===== src/rtl/de_write_combiner.sv =====
// rtl/de_write_combiner.sv - write combiner merging partial word writes ahead of the frame store
module de_write_combiner #(
    parameter int HOLD_TIMEOUT = 4
) (
    input  logic        clk,
    input  logic        rst_n,
    input  logic        de_req,
    output logic        de_ack,
    input  logic [17:0] de_addr,
    input  logic [3:0]  de_nbyte,
    input  logic        de_rnw,
    input  logic [31:0] de_w_data,
    output logic [31:0] de_r_data,
    output logic        mem_req,
    output logic [17:0] mem_addr,
    output logic [3:0]  mem_nbyte,
    output logic        mem_rnw,
    output logic [31:0] mem_w_data,
    input  logic        mem_ack,
    input  logic [31:0] mem_r_data,
    input  logic        flush,
    output logic        busy,
    output logic [15:0] merge_cnt
);

    typedef enum logic [2:0] {
        ST_EMPTY,
        ST_HOLD,
        ST_DRAIN,
        ST_READ,
        ST_RDONE
    } state_t;

    state_t      state;
    logic [17:0] held_addr;
    logic [3:0]  held_nbyte;
    logic [31:0] held_data;
    logic [2:0]  idle_cnt;
    logic        wr_hit;
    logic [31:0] merged_data;

    // Upstream acknowledge: writes into an empty or matching buffer, and read completion
    always_comb begin
        wr_hit = de_req && !de_rnw && (de_addr == held_addr);
        de_ack = 1'b0;
        case (state)
            ST_EMPTY: de_ack = de_req && !de_rnw;
            ST_HOLD:  de_ack = wr_hit;
            ST_RDONE: de_ack = 1'b1;
            default:  de_ack = 1'b0;
        endcase
    end

    // Overlay the enabled byte lanes of the incoming write onto the held word
    always_comb begin
        merged_data = held_data;
        for (int n = 0; n < 4; n++) begin
            if (!de_nbyte[n]) begin
                merged_data[8*n +: 8] = de_w_data[8*n +: 8];
            end
        end
    end

    assign busy = (state != ST_EMPTY);

    // Combiner state machine with registered frame-store request fields
    always_ff @(posedge clk or negedge rst_n) begin
        if (!rst_n) begin
            state      <= ST_EMPTY;
            held_addr  <= '0;
            held_nbyte <= '0;
            held_data  <= '0;
            idle_cnt   <= '0;
            merge_cnt  <= '0;
            mem_req    <= 1'b0;
            mem_rnw    <= 1'b0;
            mem_addr   <= '0;
            mem_nbyte  <= '0;
            mem_w_data <= '0;
            de_r_data  <= '0;
        end else begin
            case (state)
                ST_EMPTY: begin
                    if (de_req && !de_rnw) begin
                        held_addr  <= de_addr;
                        held_nbyte <= de_nbyte;
                        held_data  <= de_w_data;
                        idle_cnt   <= '0;
                        state      <= ST_HOLD;
                    end else if (de_req && de_rnw) begin
                        mem_req   <= 1'b1;
                        mem_rnw   <= 1'b1;
                        mem_addr  <= de_addr;
                        mem_nbyte <= de_nbyte;
                        state     <= ST_READ;
                    end
                end
                ST_HOLD: begin
                    // An accepted write always merges; drain is reconsidered next cycle
                    if (wr_hit) begin
                        held_data  <= merged_data;
                        held_nbyte <= held_nbyte & de_nbyte;
                        idle_cnt   <= '0;
                        if (merge_cnt != 16'hFFFF) begin
                            merge_cnt <= merge_cnt + 16'd1;
                        end
                    end else if ((held_nbyte == 4'b0000) || de_req || flush ||
                                 (idle_cnt == 3'(HOLD_TIMEOUT))) begin
                        mem_req    <= 1'b1;
                        mem_rnw    <= 1'b0;
                        mem_addr   <= held_addr;
                        mem_nbyte  <= held_nbyte;
                        mem_w_data <= held_data;
                        state      <= ST_DRAIN;
                    end else begin
                        idle_cnt <= idle_cnt + 3'd1;
                    end
                end
                ST_DRAIN: begin
                    if (mem_ack) begin
                        mem_req <= 1'b0;
                        state   <= ST_EMPTY;
                    end
                end
                ST_READ: begin
                    if (mem_ack) begin
                        de_r_data <= mem_r_data;
                        mem_req   <= 1'b0;
                        state     <= ST_RDONE;
                    end
                end
                ST_RDONE: begin
                    state <= ST_EMPTY;
                end
                default: begin
                    state <= ST_EMPTY;
                end
            endcase
        end
    end

endmodule


===== config.mk =====
export PLATFORM = ihp-sg13g2
export DESIGN_NAME = de_write_combiner
export DESIGN_NICKNAME = d
export VERILOG_FILES = /design/src/rtl/de_write_combiner.sv
export SDC_FILE = /design/constraint.sdc
export NUM_CORES = 1
export LEC_CHECK = 0
export ABC_AREA = 1
export BUFFER_PORTS_ARGS = -buffer_cell sg13g2_buf_2
export CORE_UTILIZATION = 48
export CTS_BUF_LIST = sg13g2_buf_8
export CTS_CLUSTER_SIZE = 7
export DETAILED_ROUTE_END_ITERATION = 12
export HOLD_SLACK_MARGIN = 0.15
export PLACE_DENSITY = 0.85
export SETUP_SLACK_MARGIN = 0.05
export SYNTH_ARGS = -nofsm -noshare
export SYNTH_HDL_FRONTEND = slang
export SYNTH_SLANG_ARGS = --single-unit

===== constraint.sdc =====
create_clock -name clk -period 1.5 [get_ports clk]
set_input_delay 0.075 -clock clk [delete_from_list [all_inputs] [get_ports clk]]
set_output_delay 0.075 -clock clk [all_outputs]
set_load 0.1 [all_outputs]

==> flow_summary.yaml, run 1 <==
outcome:
  status: "complete, but fails checks"
  violations: "fanout limit, setup timing"
drt:
  vias: 7183
  drc: 0
  drt_pass1_iterations: 4
  wire_per_inst_um: 30.5
  ant_nets: 0
  vias_per_cell: 5.98
  drt-total-wl_um: 36600
  drtIter0Drc: 455
global_routing:
  grt_pass1_wl_um: 52900
  grt_util_all_layers_pct: 11.6
  overflow: 0
  grt_pass1_vias: 7048
  grt_max_degree: 17
  antenna_found_initial: 0
sta:
  hold_viol_final: 0
  max_freq_mhz: 621
  setup_ws_ns: -0.110
  final_max_slew_viol_count: 0
  period_share_pct: 107
  skew_ns: 0.0121
  drv_fanout: 1
  finalSetupViolCount: 59
  rsz0062_at_grt: "true"
  worst_slew_pin_slew_ns: 0.319
  post-route-min-period_ns: 1.61
  relSlewSlack_pct: 87.3
synthesis:
  avgSynthCellArea_um2: 17.5
  synth_nets: 851
  synth_cells: 759
  yosys_warnings: 1
  ys.flop_type: "dfrbpq_1"
  syn_area_um2: 13300
  synth_cell_type_count: 25
  synth_area_leaders: "dfrbpq_1, nand2_1, mux2_1, o21ai_1, nor2_1"
  ys_seq_elements: 164
  synth_top_area_share_pct: 60.4
  yosysSeqAreaShare_pct: 60.4
  yosysTopAreaCell: "dfrbpq_1"
placed_design:
  post_dp_cell_area_um2: 15800
  io_buffers: 197
  place.gp.congestion: 0.598
  dp_hpwl_um: 22400
  dp_cells: 1023
  place_ws_ns: -0.0274
clock_network:
  htree_levels: 5
  root_buffer: "buf_8"
  clk_pin_slew_worst_paths_ns: 0.03
  clockBufferDepth: 3
  numCtsBuffers: 49
  clkLatencyLatePin_ns: 0.31
  cts_tree: "built"
  cts.sinks: 164
cells_and_area:
  n_antenna_cell: 0
  drive_above_1_share_pct: 34.9
  stdcell_area_um2: 19600
  seq_area_um2: 8050
  multiInputGateArea_um2: 4860
  area_growth_pct: 47.4
  fin_nets: 1290
  fin_cells: 1201
  n_fill_cell: 1063
die:
  die_w_um: 201
  die_area_um2: 40600
  fp.dieH_um: 201
  taps: 0
  coreArea_um2: 27000
  start_util_pct: 49.2
  rows: 43
  ioPinCount: 198
pwr:
  peakVddDrop_v: 0.0125
  p_leak_nw: 667
  power_density_nw_per_um2: 1110
worst_setup_path:
  path_max_fanout: 2
  r2r_setup_slack_ns: -0.09
  crit_required_ns: 1.42
  endpoint_kind: "primary output"
  reg2reg_depth: 11
  crit-reg2reg-launch: "held_addr[9]"
  cp-start-kind: "register"
  critPathArrivalTime_ns: 1.54
  r2r-end: "mem_addr[12]"
  critical_path_class: "register to primary output"
worst_hold_path:
  hold_class: "input port to asynchronous set/reset pin"
flow_run:
  cap_violations: 0
critical path, stage by stage, from the launching register on:
cell and delay, ns:
dfrbpq_1 0.19, xnor2_1 0.17, nand3_1 0.14, nor4_2 0.19
nand3_1 0.13, buf_2 0.12, buf_8 0.08, nand3_1 0.08
buf_16 0.12
flip-flops by register name (all words and copies together), names as in the netlist, 4 cells and up:
register	cells
mem_nbyte	4
held_nbyte	4
mem_addr	18
held_data	32
mem_w_data	32
held_addr	18
de_r_data	32
merge_cnt	16
logic make-up (layout without fill, tap and decap cells):
family / Yosys count / count (layout) / synth area share, %
simple gates: 279 / 279 / 17.0
flops: 164 / 164 / 60.4
compound gates: 141 / 141 / 9.69
buf+inv: 123 / 565 / 6.05
mux: 41 / 41 / 5.60
xor+xnor: 11 / 11 / 1.20
placed cells by master (no fill, tap or decap), drive strengths merged, types with 5 or more instances in the layout:
cell / Yosys / routed
buf: 38 / 386
xnor2: 8 / 8
inv: 85 / 90
a21oi: 55 / 55
nand2: 134 / 134
dfrbpq: 164 / 164
mux2: 41 / 41
nand3: 28 / 28
nand2b: 11 / 11
nand4: 11 / 11
nor4: 5 / 5
dlygate4sd3: 0 / 89
nor2: 71 / 71
a22oi: 5 / 5
o21ai: 81 / 81
nor2b: 10 / 10
worst max path at each step:
stage	to	slack (ns)	start
after floorplan	merge_cnt[4]	-0.29	merge_cnt[1]
after global placement	held_data[25]	0.03	held_addr[11]
after detailed placement	merge_cnt[8]	-0.03	merge_cnt[1]
after CTS	de_ack	-0.1	held_addr[11]
after global routing	de_ack	-0.21	held_addr[9]
final	de_ack	-0.11	held_addr[9]
stage by stage:
step	TNS, ns	power [mW]	utilization, %	hold slack (ns)
after global placement	0	16.8	58.4	0.249
after CTS	-0.217	21.2	70.7	0.154
after global routing	-10.67	22.6	72.6	0.157
after floorplan	-4.05	14.9	-	0.172
final	-2.33	21.8	72.6	0.136
after detailed placement	-0.0893	17.0	58.4	0.254
Yosys cell counts (all sizes together), types with 10 or more instances:
cell,count
dfrbpq,164
nand2,134
inv,85
o21ai,81
nor2,71
a21oi,55
mux2,41
buf,38
nand3,28
nand2b,11
nand4,11
nor2b,10
cell type report:
class / instances / area share [%]
clock buffers: 49 / 5.90
multi-input cells: 472 / 24.8
inverters: 85 / 2.43
flip-flops and latches: 164 / 41.1
clock inverters: 5 / 0.139
repair buffers: 426 / 25.7
routing by layer:
metal   vias to the layer above  routed length, um  GRT usage, %
Metal3                      290              14500          16.6
Metal2                     3389              20100          31.1
Metal4                        2               1960         0.485
Metal1                     3502                  -             -
Metal5                        -                 24             0
report_power, final:
part | internal (mW) | switching, mW | total (mW)
logic | 2.56 | 6.29 | 8.85
registers | 8.48 | 0.751 | 9.23
clock network | 2.40 | 1.37 | 3.77
repair_timing:
| item | 4_1_cts | 5_1_grt |
|---|---|---|
| resized for setup | 85 | 70 |
| setup buffers | 31 | 13 |
| hold buffers | 89 | 0 |
| endpoints found under the setup margin | 78 | 114 |
| endpoints found under the hold margin | 113 | 0 |
| pin swaps | 12 | 21 |
No activity file was read; power rests on OpenSTA's default activity.
==> run 2, diff against run 1 <==
--- a/config.mk
+++ b/config.mk
@@ -7,12 +7,12 @@
 export LEC_CHECK = 0
 export ABC_AREA = 1
 export BUFFER_PORTS_ARGS = -buffer_cell sg13g2_buf_2
-export CORE_UTILIZATION = 48
+export CORE_UTILIZATION = 43
 export CTS_BUF_LIST = sg13g2_buf_8
 export CTS_CLUSTER_SIZE = 7
 export DETAILED_ROUTE_END_ITERATION = 12
 export HOLD_SLACK_MARGIN = 0.15
-export PLACE_DENSITY = 0.85
+export PLACE_DENSITY = 0.76
 export SETUP_SLACK_MARGIN = 0.05
 export SYNTH_ARGS = -nofsm -noshare
 export SYNTH_HDL_FRONTEND = slang
==> run 2 against run 1 <==
  * The flow still finishes with violations (fanout limit, setup timing)
  * Die area is 9.6% higher
  * First-iteration DRC count fell by 25%
  * Total power fell by 0.21%
  * Utilization is 7.9 points lower
  * Count of clock-buffer cells in the layout is the same
  * Combinational power barely moved
  * Clock power about the same
  * Global-route usage is 1.8 points lower
==> flow_summary.yaml, run 2 (synthesized netlist as in run 1, its figures left out) <==
pwr:
  intPower_mw: 13.5
  total_power_mw: 21.8
  p_switching_mw: 8.26
  power_density_nw_per_um2: 1110
  combPwrFrac_pct: 40.7
  power.share.clock_pct: 17.2
  switching_share_pct: 37.9
  seq_power_share_pct: 42.1
  p_leak_nw: 863
  peakVddDrop_v: 0.0221
cells_and_area:
  fin_nets: 1304
  fin_cells: 1215
  area_growth_pct: 48.3
  n_antenna_cell: 0
  drive_above_1_share_pct: 34.6
  reg_top3: "de_r_data: 32 flops, held_data: 32 flops, mem_w_data: 32 flops"
  stdcell_area_um2: 19700
  final_common_cell: "buf_2"
  final_cell_mix: "buf_2, dfrbpq_1, buf_1, dlygate4sd3_1, inv_1"
  postLayoutCoreUtil_pct: 64.7
sta:
  rsz0062_at_grt: "true"
  max_freq_mhz: 617
  worst_slew_pin_slew_ns: 0.263
  drv_fanout: 1
  relSlewSlack_pct: 89.5
  final_max_slew_viol_count: 0
  setup_ws_ns: -0.120
  post-route-min-period_ns: 1.62
  skew_ns: 0.00806
  hold_viol_final: 0
  whs_ns: 0.171
  period_share_pct: 108
  finalSetupViolCount: 17
drt:
  drt-total-wl_um: 34300
  wl_metal2_um: 18500
  drtIter0Drc: 343
  drc: 0
  drt_pass1_iterations: 4
  wl_metal4_um: 1300
  vias_per_cell: 5.68
  ant_nets: 0
  dr_wl_metal3_um: 14500
  vias: 6897
  wire_per_inst_um: 28.2
global_routing:
  antenna_found_initial: 0
  grt_util_all_layers_pct: 9.89
  grt_max_degree: 17
  overflow: 0
  grt_pass1_wl_um: 50200
  grt_pass1_vias: 7127
clock_network:
  clockBufferDepth: 3
  clk_pin_slew_worst_paths_ns: 0.03
  root_buffer: "buf_8"
  cts.sinks: 164
  numCtsBuffers: 49
  htree_levels: 5
  clkLatencyLatePin_ns: 0.31
  cts_tree: "built"
placed_design:
  io_buffers: 197
  place.gp.congestion: 0.587
  dp_hpwl_um: 22500
  dp_cells: 1037
  post_dp_cell_area_um2: 15900
worst_setup_path:
  cp_cell_sequence: "buf_1, nand2_1, nand3_1, nor4_2, nand3_1, buf_2, buf_8, nand3_1, buf_16"
  cp-start-kind: "register"
  critPathArrivalTime_ns: 1.54
  crit_required_ns: 1.42
  slowest_delay_ns: 0.19
  critical_path_class: "register to primary output"
  path_max_fanout: 4
  cp_slowest_cell: "dfrbpq_2"
  endpoint_kind: "primary output"
  cp_common_cell: "nand3_1"
  reg2reg_depth: 12
flow_run:
  cap_violations: 0
worst_hold_path:
  whs_path_depth: 5
  hold_class: "input port to register"
die:
  coreArea_um2: 30500
  start_util_pct: 43.6
  fp.dieH_um: 211
  die_w_um: 211
  die_area_um2: 44400
  rows: 46
  taps: 0
  ioPinCount: 198
outcome:
  status: "complete, but fails checks"
  violations: "fanout limit, setup timing"
## run 2: cell type report
cell class / count / area (um^2)
Clock buffer: 49 / 1160
Timing Repair Buffer: 440 / 5160
Inverter: 85 / 479
Fill cell: 1394 / 10800
Sequential cell: 164 / 8060
Multi-Input combinational cell: 472 / 4830
Clock inverter: 5 / 27.2
## run 2: critical path: cells and delay by family (launching register included)
family | cells | cell delay, ns
simple gates | 5 | 0.62
buf+inv | 4 | 0.43
flops | 1 | 0.19
## run 2: per-layer routing
metal	track usage (%)	share of wire (%)
Metal2	24.9	54
Metal3	15.2	42
Metal4	0.538	3.8
Metal5	0	0.041
## run 2: what timing repair did
action	in CTS	in global routing
resized for setup	85	77
setup buffers	20	26
endpoints found under the hold margin	112	0
setup endpoints to repair	68	114
hold buffers	89	0
pin swaps	21	28
## run 2: power groups by stage
stage	clock [mW]	combinational, mW	sequential (mW)
floorplan	0	2.00	12.9
global placement	0	7.75	9.09
detailed placement	0	7.90	9.11
CTS	3.75	8.31	9.10
global route	3.97	9.30	9.30
finish	3.75	8.87	9.18
## run 2: path summary, 6_finish.rpt
kind	startpoint	end	slack [ns]
min reg2reg	mem_nbyte[1]	mem_nbyte[1]	0.28
max	held_addr[12]	de_ack	-0.12
max in group asynchronous	rst_n	mem_addr[0]	0.55
max reg2reg	merge_cnt[3]	merge_cnt[3]	-0.08
min in group asynchronous	rst_n	idle_cnt[0]	0.41
min	flush	idle_cnt[1]	0.17
## run 2: per-stage QoR
step	setup WS, ns	setup TNS (ns)
floorplan	-0.290	-4.05
CTS	-0.108	-1.40
global placement	0.00290	0
global route	-0.258	-6.96
detailed placement	-0.0698	-0.384
finish	-0.120	-1.12
==> run 3, diff against run 2 <==
--- a/config.mk
+++ b/config.mk
@@ -6,13 +6,14 @@
 export NUM_CORES = 1
 export LEC_CHECK = 0
 export ABC_AREA = 1
-export BUFFER_PORTS_ARGS = -buffer_cell sg13g2_buf_2
+export CORE_MARGIN = 18
 export CORE_UTILIZATION = 43
 export CTS_BUF_LIST = sg13g2_buf_8
 export CTS_CLUSTER_SIZE = 7
 export DETAILED_ROUTE_END_ITERATION = 12
+export DONT_BUFFER_PORTS = 1
 export HOLD_SLACK_MARGIN = 0.15
-export PLACE_DENSITY = 0.76
+export PLACE_DENSITY = 0.68
 export SETUP_SLACK_MARGIN = 0.05
 export SYNTH_ARGS = -nofsm -noshare
 export SYNTH_HDL_FRONTEND = slang
==> run 3 against run 2 <==
  * The run ends with hold timing, fanout limit, setup timing unresolved
  * Hold slack worse by 0.28 ns
  * Clock skew about the same
  * Non-clock buffer count down 141
  * Count of clock-buffer cells in the layout unchanged
  * Utilization down 4.7 points
  * Design area down 7.3%
  * Fmax up 4.6%
  * Via count down 9.6%
  * Die area up 0.95%
  * Wire length down 8.3%
  * Largest cell class unchanged
  * Largest power group unchanged
==> flow_summary.yaml, run 3 (synthesized netlist as in run 1, its figures left out) <==
drt:
  drt-total-wl_um: 31500
  wire_per_inst_um: 29.3
  drtIter0Drc: 322
  wl_metal4_um: 957
  wl_metal2_um: 16500
  vias_per_cell: 5.81
  drc: 0
  ant_nets: 0
  drt_pass1_iterations: 4
  dr_wl_metal3_um: 14100
  vias: 6236
pwr:
  power_density_nw_per_um2: 1170
  peakVddDrop_v: 0.0149
  total_power_mw: 21.4
  p_leak_nw: 929
clock_network:
  clk_pin_slew_worst_paths_ns: 0.03
  clockBufferDepth: 3
  cts_tree: "built"
  cts.sinks: 164
  holdBufCountCts: 94
  clkLatencyLatePin_ns: 0.31
  numCtsBuffers: 49
  root_buffer: "buf_8"
  htree_levels: 5
worst_setup_path:
  crit_required_ns: 1.69
  cp_slowest_cell: "dfrbpq_2"
  r2r_setup_slack_ns: -0.05
  cp_common_cell: "nand2_2"
  slowest_delay_ns: 0.19
  critical_path_class: "register to register"
  endpoint_kind: "register"
  cp_cell_sequence: "nand2_2, nor3_2, nand4_1, nor3_2, nand4_1, nor3_2, nand3_1, buf_1, nand2_2, buf_1, nand2_2, nand2_2"
  cp-start-kind: "register"
  critPathArrivalTime_ns: 1.73
  path_max_fanout: 2
global_routing:
  grt_pass1_vias: 6448
  grt_pass1_wl_um: 46500
  grt_util_all_layers_pct: 9.06
  antenna_found_initial: 0
  overflow: 0
  grt_max_degree: 165
placed_design:
  place_ws_ns: -0.0551
  dp_cells: 909
  io_buffers: 0
  dp_hpwl_um: 20400
  place.gp.congestion: 0.588
sta:
  drv_fanout: 1
  setup_ws_ns: -0.0486
  hold_viol_final: 122
  final_max_slew_viol_count: 0
  finalSetupViolCount: 16
  rsz0062_at_grt: "true"
  skew_ns: 0.00759
  whs_ns: -0.114
  post-route-min-period_ns: 1.55
  max_freq_mhz: 646
  period_share_pct: 103
  worst_slew_pin_slew_ns: 0.521
  relSlewSlack_pct: 79.2
cells_and_area:
  fin_nets: 1163
  reg_top3: "de_r_data: 32 flops, held_data: 32 flops, mem_w_data: 32 flops"
  n_antenna_cell: 0
  area_growth_pct: 37.5
  final_cell_mix: "dfrbpq_1, buf_1, dlygate4sd3_1, inv_1, nand2_1"
  fin_cells: 1074
  drive_above_1_share_pct: 19.9
  final_common_cell: "dfrbpq_1"
  postLayoutCoreUtil_pct: 60.0
die:
  fp.dieH_um: 212
  coreArea_um2: 30500
  rows: 46
  die_area_um2: 44900
  taps: 0
  start_util_pct: 43.6
  ioPinCount: 198
  die_w_um: 212
worst_hold_path:
  hold_class: "input port to asynchronous set/reset pin"
outcome:
  status: "complete, but fails checks"
  violations: "hold timing, fanout limit, setup timing"
flow_run:
  cap_violations: 0
[run 3: cell types whose count changed in the layout (fill, tap and decap cells not counted), sizes merged]
cell	change
dlygate4sd3	+5
buf	-146
[run 3: final timing paths]
check	from	endpoint	depth (start not counted)
max	merge_cnt[1]	merge_cnt[7]	12
min	rst_n	de_r_data[6]	0
max reg2reg	merge_cnt[1]	merge_cnt[7]	12
min reg2reg	mem_w_data[12]	mem_w_data[12]	2
max in group asynchronous	rst_n	mem_addr[3]	0
min in group clk	de_rnw	idle_cnt[0]	6
[run 3: final cells by class]
cell class | count | area (um^2)
clock buffers | 49 | 1160
clock inverters | 5 | 27.2
fillers | 1463 | 12200
inverters | 85 | 475
multi-input cells | 472 | 4830
repair buffers | 299 | 3750
flip-flops and latches | 164 | 8050
[run 3: timing repair]
| item | in CTS | in global routing |
|---|---|---|
| setup buffers | 7 | 12 |
| pin swaps | 4 | 12 |
| setup endpoints to repair | 107 | 112 |
| endpoints found under the hold margin | 240 | 103 |
| resized for setup | 15 | 120 |
| gates cloned | 0 | 0 |
[run 3: power breakdown]
group	switching (mW)	internal, mW
registers	0.644	8.48
clock network	1.37	2.40
logic	6.09	2.40
total	8.10	13.3
[run 3: metal layers]
metal / global-route usage, % / up-vias / part of all wire, %
Metal1: - / 3226 / -
Metal2: 21.8 / 2878 / 52
Metal3: 14.9 / 132 / 45
Metal4: 0.366 / 0 / 3.0
Metal5: 0 / - / 0
[run 3: critical path, delay by kind of cell (launching register included)]
family,cells,cell delay (ns)
and+or+nand+nor,10,1.04
buffers and inverters,2,0.20
DFF,1,0.19
[run 3: metrics by stage]
stage          cell area [um^2]  TNS, ns
2_1_floorplan             13300    -4.05
3_3_place_gp              14600   -0.292
3_5_place_dp              14600    -1.20
4_1_cts                   17500  -0.0832
5_1_grt                   18300    -3.78
6_report                  18300   -0.495
